### src/rtl/mem_port_arbiter.sv
// mem_port_arbiter
// Shares one single-ported, DPI-backed memory between the IFU (read-only)
// and the LSU (read/write). Only one transaction is in flight at a time, and
// each transaction produces exactly one men pulse. A transaction runs
// IDLE -> [WAIT] -> ACCESS -> RESP -> IDLE.
//
// Optional build macro:
//   MEM_ARB_RR_EN  round-robin arbitration between IFU and LSU. When it is not
//                  defined, the LSU has fixed priority over the IFU.
module mem_port_arbiter #(
    parameter int AW        = 64,
    parameter int DW        = 64,
    parameter int MEM_DELAY = 0
) (
    input  logic          clk,
    input  logic          rst,

    input  logic          ifu_req_valid,
    output logic          ifu_req_ready,
    input  logic [AW-1:0] ifu_req_addr,
    output logic          ifu_rsp_valid,
    input  logic          ifu_rsp_ready,
    output logic [DW-1:0] ifu_rsp_data,

    input  logic          lsu_req_valid,
    output logic          lsu_req_ready,
    input  logic          lsu_req_wen,
    input  logic [AW-1:0] lsu_req_addr,
    input  logic [DW-1:0] lsu_req_wdata,
    input  logic [7:0]    lsu_req_wmask,
    output logic          lsu_rsp_valid,
    input  logic          lsu_rsp_ready,
    output logic [DW-1:0] lsu_rsp_data,

    output logic          men,
    output logic          mwen,
    output logic [AW-1:0] raddr,
    output logic [AW-1:0] waddr,
    output logic [DW-1:0] wdata,
    output logic [7:0]    wmask,
    input  logic [DW-1:0] rdata
);

    typedef enum logic [1:0] {
        S_IDLE   = 2'd0,
        S_WAIT   = 2'd1,
        S_ACCESS = 2'd2,
        S_RESP   = 2'd3
    } state_t;

    // Wait counter reload value; MEM_DELAY is limited to 0..15.
    localparam logic [3:0] DELAY_CNT = 4'(MEM_DELAY);

    state_t        state_q, state_nx;
    logic [3:0]    cnt_q, cnt_nx;

    // Latched transaction. owner_q is 1 for an LSU transaction.
    logic          owner_q;
    logic          wen_q;
    logic [AW-1:0] addr_q;
    logic [DW-1:0] wdata_q;
    logic [7:0]    wmask_q;
    logic [DW-1:0] rsp_data_q;

    logic          grant_ifu;
    logic          grant_lsu;
    logic          req_hs;

`ifdef MEM_ARB_RR_EN
    // Requester granted most recently: 1 = LSU, 0 = IFU.
    logic          last_grant_q;

    // Round-robin: on a tie, grant the requester that was not granted last.
    always_comb begin
        grant_ifu = 1'b0;
        grant_lsu = 1'b0;
        if (ifu_req_valid && lsu_req_valid) begin
            grant_lsu = ~last_grant_q;
            grant_ifu = last_grant_q;
        end else begin
            grant_lsu = lsu_req_valid;
            grant_ifu = ifu_req_valid;
        end
    end

    // Record the winner of every request handshake.
    always_ff @(posedge clk) begin
        if (rst) begin
            last_grant_q <= 1'b0;
        end else if (req_hs) begin
            last_grant_q <= lsu_req_ready;
        end
    end
`else
    // Fixed priority: the LSU wins over the IFU.
    always_comb begin
        grant_lsu = lsu_req_valid;
        grant_ifu = ifu_req_valid & ~lsu_req_valid;
    end
`endif

    // State and wait-counter registers.
    always_ff @(posedge clk) begin
        if (rst) begin
            state_q <= S_IDLE;
            cnt_q   <= 4'd0;
        end else begin
            state_q <= state_nx;
            cnt_q   <= cnt_nx;
        end
    end

    // Next-state logic plus all handshake and memory-enable outputs.
    always_comb begin
        state_nx      = state_q;
        cnt_nx        = cnt_q;
        ifu_req_ready = 1'b0;
        lsu_req_ready = 1'b0;
        ifu_rsp_valid = 1'b0;
        lsu_rsp_valid = 1'b0;
        men           = 1'b0;
        mwen          = 1'b0;
        req_hs        = 1'b0;
        case (state_q)
            S_IDLE: begin
                // Never accept a request in a cycle where reset is high.
                if (!rst) begin
                    ifu_req_ready = grant_ifu;
                    lsu_req_ready = grant_lsu;
                end
                req_hs = ifu_req_ready | lsu_req_ready;
                if (req_hs) begin
                    cnt_nx   = DELAY_CNT;
                    state_nx = (MEM_DELAY == 0) ? S_ACCESS : S_WAIT;
                end
            end
            S_WAIT: begin
                cnt_nx = cnt_q - 4'd1;
                if (cnt_q <= 4'd1) begin
                    state_nx = S_ACCESS;
                end
            end
            S_ACCESS: begin
                men      = 1'b1;
                mwen     = wen_q;
                state_nx = S_RESP;
            end
            S_RESP: begin
                ifu_rsp_valid = ~owner_q;
                lsu_rsp_valid = owner_q;
                if ((owner_q && lsu_rsp_ready) || (!owner_q && ifu_rsp_ready)) begin
                    state_nx = S_IDLE;
                end
            end
            default: begin
                state_nx = S_IDLE;
            end
        endcase
    end

    // Latch the granted request at handshake and capture the response during ACCESS.
    always_ff @(posedge clk) begin
        if (rst) begin
            owner_q    <= 1'b0;
            wen_q      <= 1'b0;
            addr_q     <= '0;
            wdata_q    <= '0;
            wmask_q    <= '0;
            rsp_data_q <= '0;
        end else begin
            if (req_hs) begin
                owner_q <= lsu_req_ready;
                if (lsu_req_ready) begin
                    wen_q   <= lsu_req_wen;
                    addr_q  <= lsu_req_addr;
                    wdata_q <= lsu_req_wdata;
                    wmask_q <= lsu_req_wen ? lsu_req_wmask : 8'h00;
                end else begin
                    wen_q   <= 1'b0;
                    addr_q  <= ifu_req_addr;
                    wdata_q <= '0;
                    wmask_q <= 8'h00;
                end
            end
            if (state_q == S_ACCESS) begin
                rsp_data_q <= wen_q ? '0 : rdata;
            end
        end
    end

    assign raddr        = addr_q;
    assign waddr        = addr_q;
    assign wdata        = wdata_q;
    assign wmask        = wmask_q;
    assign ifu_rsp_data = rsp_data_q;
    assign lsu_rsp_data = rsp_data_q;

endmodule

### config.mk
export PLATFORM = asap7
export DESIGN_NAME = mem_port_arbiter
export DESIGN_NICKNAME = d
export VERILOG_FILES = /design/src/rtl/mem_port_arbiter.sv
export SDC_FILE = /design/constraint.sdc
export NUM_CORES = 1
export LEC_CHECK = 0
export CORE_MARGIN = 0.75
export CORE_UTILIZATION = 30
export CORNER = BC
export DETAILED_ROUTE_END_ITERATION = 10
export DONT_BUFFER_PORTS = 1
export PLACE_DENSITY = 0.58
export SLEW_MARGIN = 15
export SYNTH_ARGS = -nofsm -noshare
export SYNTH_HDL_FRONTEND = slang
export SYNTH_SLANG_ARGS = --single-unit
### constraint.sdc
# times in ps, capacitances in fF
create_clock -name clk -period 300 [get_ports clk]
set_input_delay 60 -clock clk [delete_from_list [all_inputs] [get_ports clk]]
set_output_delay 60 -clock clk [all_outputs]
set_load 2 [all_outputs]
# == Word-level counts from Yosys, hierarchy flattened ==
# Cells that the tools add are included.
# totals
ff_bits,208
input_bits,271
out_inout_bits,334
elab_cells,51
# op_classes
add_sub_neg,1
n_lt_le_gt_ge,1
eq_ne,6
n_mux,23
bitwise,4
n_reduce_logical,8
# op_table
op,n
64-bit two-way mux,3
8-bit two-way mux,2
1-bit two-way mux,12
2-bit case mux with 4 select lines,1
4-bit case mux with 2 select lines,1
2-bit two-way mux,3
2-bit inequality test (second input constant),3
2-bit == test (second input constant),2
4-bit by 1-bit less-or-equal comparator with 1-bit output (second input constant),1
4-bit two-way mux,1
4-bit by 1-bit subtractor with 4-bit output (second input constant),1
3-bit AND reduction,1
2-bit by 1-bit == test with 1-bit output (second input constant),1
1-bit logical AND,2
2-bit zero test,1
1-bit inverter,2
2-bit AND reduction,1
2-bit nonzero test,1
1-bit bitwise AND,1
1-bit zero test,1
1-bit logical OR,1
1-bit OR,1

# == Longest topological paths before layout ==
# Gate-level depths: netlist (run 1).
# logic_depth
ltp_word,7
mapped_depth,8
depth_no_buf,5

# == Worst setup path before layout (run 1) ==
# OpenSTA, ideal clock, no wires.
# synth_timing
path_type,input to output
start,input rst
end,output ifu_req_ready
arrival_time_ps,150.1
required_ps,240.0
path_slack_ps,89.9
stages,4
path_buffers,2
cell_sequence,BUFx2 INVx1 BUFx2 AND4x1
# synth_between
elab_chain_len,3
# synth_rtl
element,line,rtl
from (decl),16,"input logic rst,"
1-bit two-way mux,127,if (!rst) begin
1-bit two-way mux (2 in a row),124,case (state_q)
to (decl),19,"output logic ifu_req_ready,"
# No other way between the ends. The select of a mux whose other input is x is not followed.

# == Worst setup path in the final report (run 1) ==
# layout_timing
start,register state_q[1]
end,output lsu_req_ready
# layout_between
elab_chain_len,2
# layout_rtl
element,line,rtl
from (decl),54,"state_t state_q, state_nx;"
from (signal assigned),108,state_q <= state_nx;
2-bit zero test,124,
1-bit two-way mux,124,
to (decl),26,"output logic lsu_req_ready,"
# No other way between the ends.

==> reports/results.ini, run 1 <==
[timing]
fmax_mhz=3610
setup_violations=0
period_share_pct=92.4
fin_crit_ps=277
maxSlewHeadroom_pct=34.6
finalHoldViolCount=0
finalMaxSlewViolations=0
finalSetupTns_ps=0
worst_pin_slew_ps=209
whs_ps=7.82
skew_ps=5.30
rsz0062_at_grt=no

[clock_tree]
numClockSinks=208
root_buffer=BUFx8
clk_pin_slew_ps=15
cts_made_buffers=13
max-clock-path-buffers=3
cts.htree.levels=1
tritoncts=done
insertion_delay_ps=62

[final_layout]
fillers=2117
drive_gt1_share_pct=35.6
area_delta_synth_final_pct=-3.22
nNetsFinal=1366
final_cells=1263
diodes=0

[global_routing]
grt.total_usage_pct=7.36
grt_pass1_wl_um=5250
grt_overflow=0
grt_max_degree=66
grt_pass1_vias=8783

[route]
route.m4.wl_um=626
avgRoutedWirePerCell_um=2.90
wl_um=3660
drt_first_iter_violations=216
wl_m3_um=1490
num_vias=9583
routed_via_density=7.59
ant_nets=0
firstDrtPassIters=5
drc=0
wl_m2_um=1270

[power]
peakVddDrop_v=0.00568
p_leak_nw=91.8
p_per_area_mw_per_mm2=17500
finalPower_mw=2.52

[floorplan]
die_w_um=23.7
die_h_um=23.7
dieArea_um2=564
core_area_um2=491
ios=605
start_util_pct=30.2
num_rows=82

[synth]
syn-num-nets=1541
syn_area_per_cell_um2=0.117
synth_cells=1270
netlist_area_um2=149
ys_types=22
ys_seq_elements=208
ys_seq_area_share_pct=40.8
yosys_warnings=1

[worst_setup_path]
start_kind=register
slowest_delay_ps=57
end_kind=output pin
worstPathRequired_ps=240
critPathKind=register to output pin
worstPathMaxFanout=34
path_delay_family=flip-flops
cp_data_arrival_time_ps=217
path_cells=NAND2x1 > OR3x1 > INVx2 > BUFx6f
slowest_stage=DFFHQNx2
cp_num_buf_inv=2

[worst_hold_path]
hold_class=input pin to register

[placement]
gp_congestion=0.603
numPortBuffers=0
dp.cells=1241
dpl.hpwl_um=2670

[status]
status=completed

[job]
cap_violations=0

## registers in the layout, summed over array words and instances, names as in the netlist
signal,flops
ifu_rsp_data,64
owner_q,1
wmask,8
wen_q,1
wdata,64
state_q,2
cnt_q,4
raddr,64
## per-stage QoR
| step | utilization, % | instance area [µm²] | setup WS [ps] |
|---|---|---|---|
| 2_1_floorplan | - | 149 | 89.9 |
| 3_3_place_gp | 28.3 | 139 | 66.6 |
| 3_5_place_dp | 28.3 | 139 | 66.9 |
| 4_1_cts | 29.2 | 144 | 9.65 |
| 5_1_grt | 29.3 | 144 | 4.44 |
| 6_report | 29.3 | 144 | 22.8 |
## cells in the final DEF, fill, tap and decap left out, drive strengths merged, types with 3 or more instances in the layout
cell	count
OR3	4
AND4	3
AND2	205
INV	212
AO22	65
AO32	8
AO21	68
OA21	67
NAND2	67
BUF	45
AOI21	6
NOR2	6
DFFHQN	208
OA211	66
AND3	67
## per-layer routing
layer	vias to the layer above	GRT usage, %
M7	-	0
M6	0	0
M5	2	2.81
M4	348	5.61
M3	928	12.9
M2	4765	15.2
M1	3540	-
## final cells by class
| type | count | area [µm²] | share of cell area, % |
|---|---|---|---|
| Multi-Input combinational cell | 634 | 61.8 | 43.0 |
| Tap cell | 164 | 4.78 | 3.33 |
| Sequential cell | 208 | 60.7 | 42.2 |
| Inverter | 210 | 9.24 | 6.43 |
| Clock inverter | 2 | 0.175 | 0.122 |
| Clock buffer | 17 | 4.23 | 2.94 |
| Timing Repair Buffer | 28 | 2.87 | 2.00 |
## worst paths after layout
path                           end  slack (ps)  cells after the start  startpoint
setup / recovery     lsu_req_ready          23                      4  state_q[1]
hold / removal    ifu_rsp_data[30]           8                      2   rdata[30]
setup reg to reg          raddr[5]          53                      5  state_q[1]
hold reg to reg           cnt_q[1]          56                      2    cnt_q[1]
## where the power goes
group,switching [mW],internal (mW)
Clock,0.374,0.392
Combinational,0.315,0.222
Sequential,0.0429,1.17
## cell usage after synthesis
library cell,number,area (µm²)
DFFHQNx1,208,60.7
INVx1,208,9.10
AND2x2,205,17.9
BUFx2,182,13.3
AO21x1,68,5.95
AND3x1,67,5.86
NAND2x1,67,5.86
OA21x2,67,6.84
OA211x2,66,7.70
AO22x1,65,8.53
BUFx3,24,2.10
AO32x1,8,0.933
BUFx4f,7,0.816
AOI21x1,6,0.700
NOR2x1,6,0.525
BUFx6f,5,0.729
AND4x1,3,0.306
OR3x1,3,0.262
INVx2,2,0.117
OAI22x1,1,0.146
OR2x2,1,0.0875
OR3x2,1,0.102
## cell families after synthesis
| family | after synthesis | share of synthesized area, % |
|---|---|---|
| compound gates | 281 | 20.7 |
| buf+inv | 428 | 17.6 |
| flops | 208 | 40.8 |
| simple gates | 353 | 20.8 |
## repair_timing
item | 4_1_cts | 5_1_grt
setup buffers | 0 | 0
resized for setup | 0 | 1
setup endpoints to repair | 0 | 1
hold buffers | 3 | 0
hold endpoints to repair | 2 | 0
Power figures use the tool's default switching activity.
==> inputs of run 2 (changes only) <==
- CORE_UTILIZATION: 30 -> 40
- PLACE_DENSITY: 0.58 -> 0.71
- clock period: 300 -> 240 ps (I/O delays scaled with it)
==> run 2 against run 1 <==
Against the previous run:
- the flow now finishes with violations (setup timing)
- non-clock buffer count increased by 423
- worst hold slack got worse by 2.4 ps
- worst setup slack got worse by 23 ps
- sequential share of layout area decreased by 7.8 points
- die area decreased by 24%
- cell count increased by 33%
- critical path depth increased by 3
- power increased by 39%
- utilization increased by 19 points
- combinational power increased by 69%
- clock power increased by 38%
- register-to-register slack got worse by 53 ps
- critical endpoint is now raddr[6]
- largest power group unchanged
==> reports/results.ini, run 2 (synthesis results as in run 1) <==
[worst_setup_path]
end_kind=register
worstPathMaxFanout=64
critPathKind=register to register
reg2reg_depth=7
cp_data_arrival_time_ps=309
worstPathRequired_ps=309
start_kind=register

[final_layout]
fillers=1484
final_cells=1684
drive_gt1_share_pct=54.3
diodes=0
layout.cells.most_common=BUFx2
final_cell_mix=414 x BUFx2, 207 x DFFHQNx1, 206 x INVx1
nNetsFinal=1800
area_delta_synth_final_pct=18.8

[power]
peakVddDrop_v=0.00464
p_leak_nw=115
p_per_area_mw_per_mm2=19800

[placement]
numPortBuffers=0
dp.cells=1224
gp_congestion=0.589
dpl.hpwl_um=2590
pre_cts_ws_ps=31.8

[clock_tree]
insertion_delay_ps=73
clk_pin_slew_ps=12
cts.htree.levels=1
tritoncts=done
max-clock-path-buffers=3
root_buffer=BUFx4
cts_made_buffers=24
numClockSinks=208

[route]
drc=0
avgRoutedWirePerCell_um=2.43
wl_um=4100
firstDrtPassIters=4
drt_first_iter_violations=218
num_vias=11800
routed_via_density=6.99
ant_nets=0

[timing]
fin_ws_ps=-0.250
fin_crit_ps=240
period_share_pct=100
rsz0062_at_grt=yes
finalMaxSlewViolations=0
setup_violations=1
maxSlewHeadroom_pct=45.5
finalSetupTns_ps=-0.250
worst_pin_slew_ps=175
fmax_mhz=4160
skew_ps=2.76
finalHoldViolCount=0

[floorplan]
num_rows=71
start_util_pct=40.3
dieArea_um2=431
die_h_um=20.8
ios=605
core_area_um2=369
die_w_um=20.8

[status]
violations=setup timing
status=finished, violations left

[global_routing]
grt_pass1_vias=10600
grt_max_degree=78
grt.total_usage_pct=10.4
grt_overflow=0
grt_pass1_wl_um=5750

[worst_hold_path]
hold_depth=3
hold_class=input pin to register

[job]
cap_violations=0

run 2: area by class of cell:
class                      instances  area (µm²)  area share (%)
multi-input combinational        634        61.8            35.0
sequential                       208        60.7            34.4
timing repair buffer             451        34.7            19.7
inverter                         210        9.29            5.26
clock buffer                      38        5.70            3.23
tap                              142        4.14            2.35
clock inverter                     1      0.0729          0.0413
run 2: what timing repair did:
action / CTS / global route
setup buffers: 4 / 8
setup endpoints to repair: 4 / 3
hold buffers: 255 / 151
resized for setup: 7 / 5
hold endpoints to repair: 204 / 76
cloned: 1 / 2
pin swaps: 1 / 2
run 2: final timing paths:
check                     start          to  slack [ps]
setup / recovery     state_q[1]    raddr[6]        -0.3
hold / removal    lsu_rsp_ready  state_q[0]           5
setup reg to reg     state_q[1]    raddr[6]        -0.3
hold reg to reg        cnt_q[1]    cnt_q[1]          56
run 2: worst max-delay path, cell delays in order, from the launching register on:
cell	delay [ps]
DFFHQNx1	44
NAND2x1	11
OR3x2	29
BUFx3	15
BUFx6f	18
AO21x1	36
OA211x2	24
BUFx2	14
run 2: power by group:
| group | internal, mW | switching [mW] |
|---|---|---|
| combinational | 0.447 | 0.462 |
| sequential | 1.47 | 0.0545 |
| clock | 0.593 | 0.464 |
| total | 2.51 | 0.981 |
run 2: per-stage QoR:
stage	hold slack, ps	total power [mW]	utilization, %	area, µm²
3_3_place_gp	43.6	2.23	37.8	139
5_1_grt	0.487	3.57	47.9	176
6_report	5.44	3.49	47.9	176
3_5_place_dp	44.2	2.24	37.8	139
2_1_floorplan	48.8	2.26	-	149
4_1_cts	-14.6	3.39	44.6	164
run 2: layer usage:
metal  part of all wire [%]  vias up  wire, µm  global-route usage [%]
M1                        -     4417         -                       -
M2                       30     5745      1220                    19.4
M3                       48     1202      1960                    21.0
M4                       16      410       648                    6.29
M5                      6.5        0       266                    4.17
M6                        0        0         0                       0
M7                        0        -         0                       0
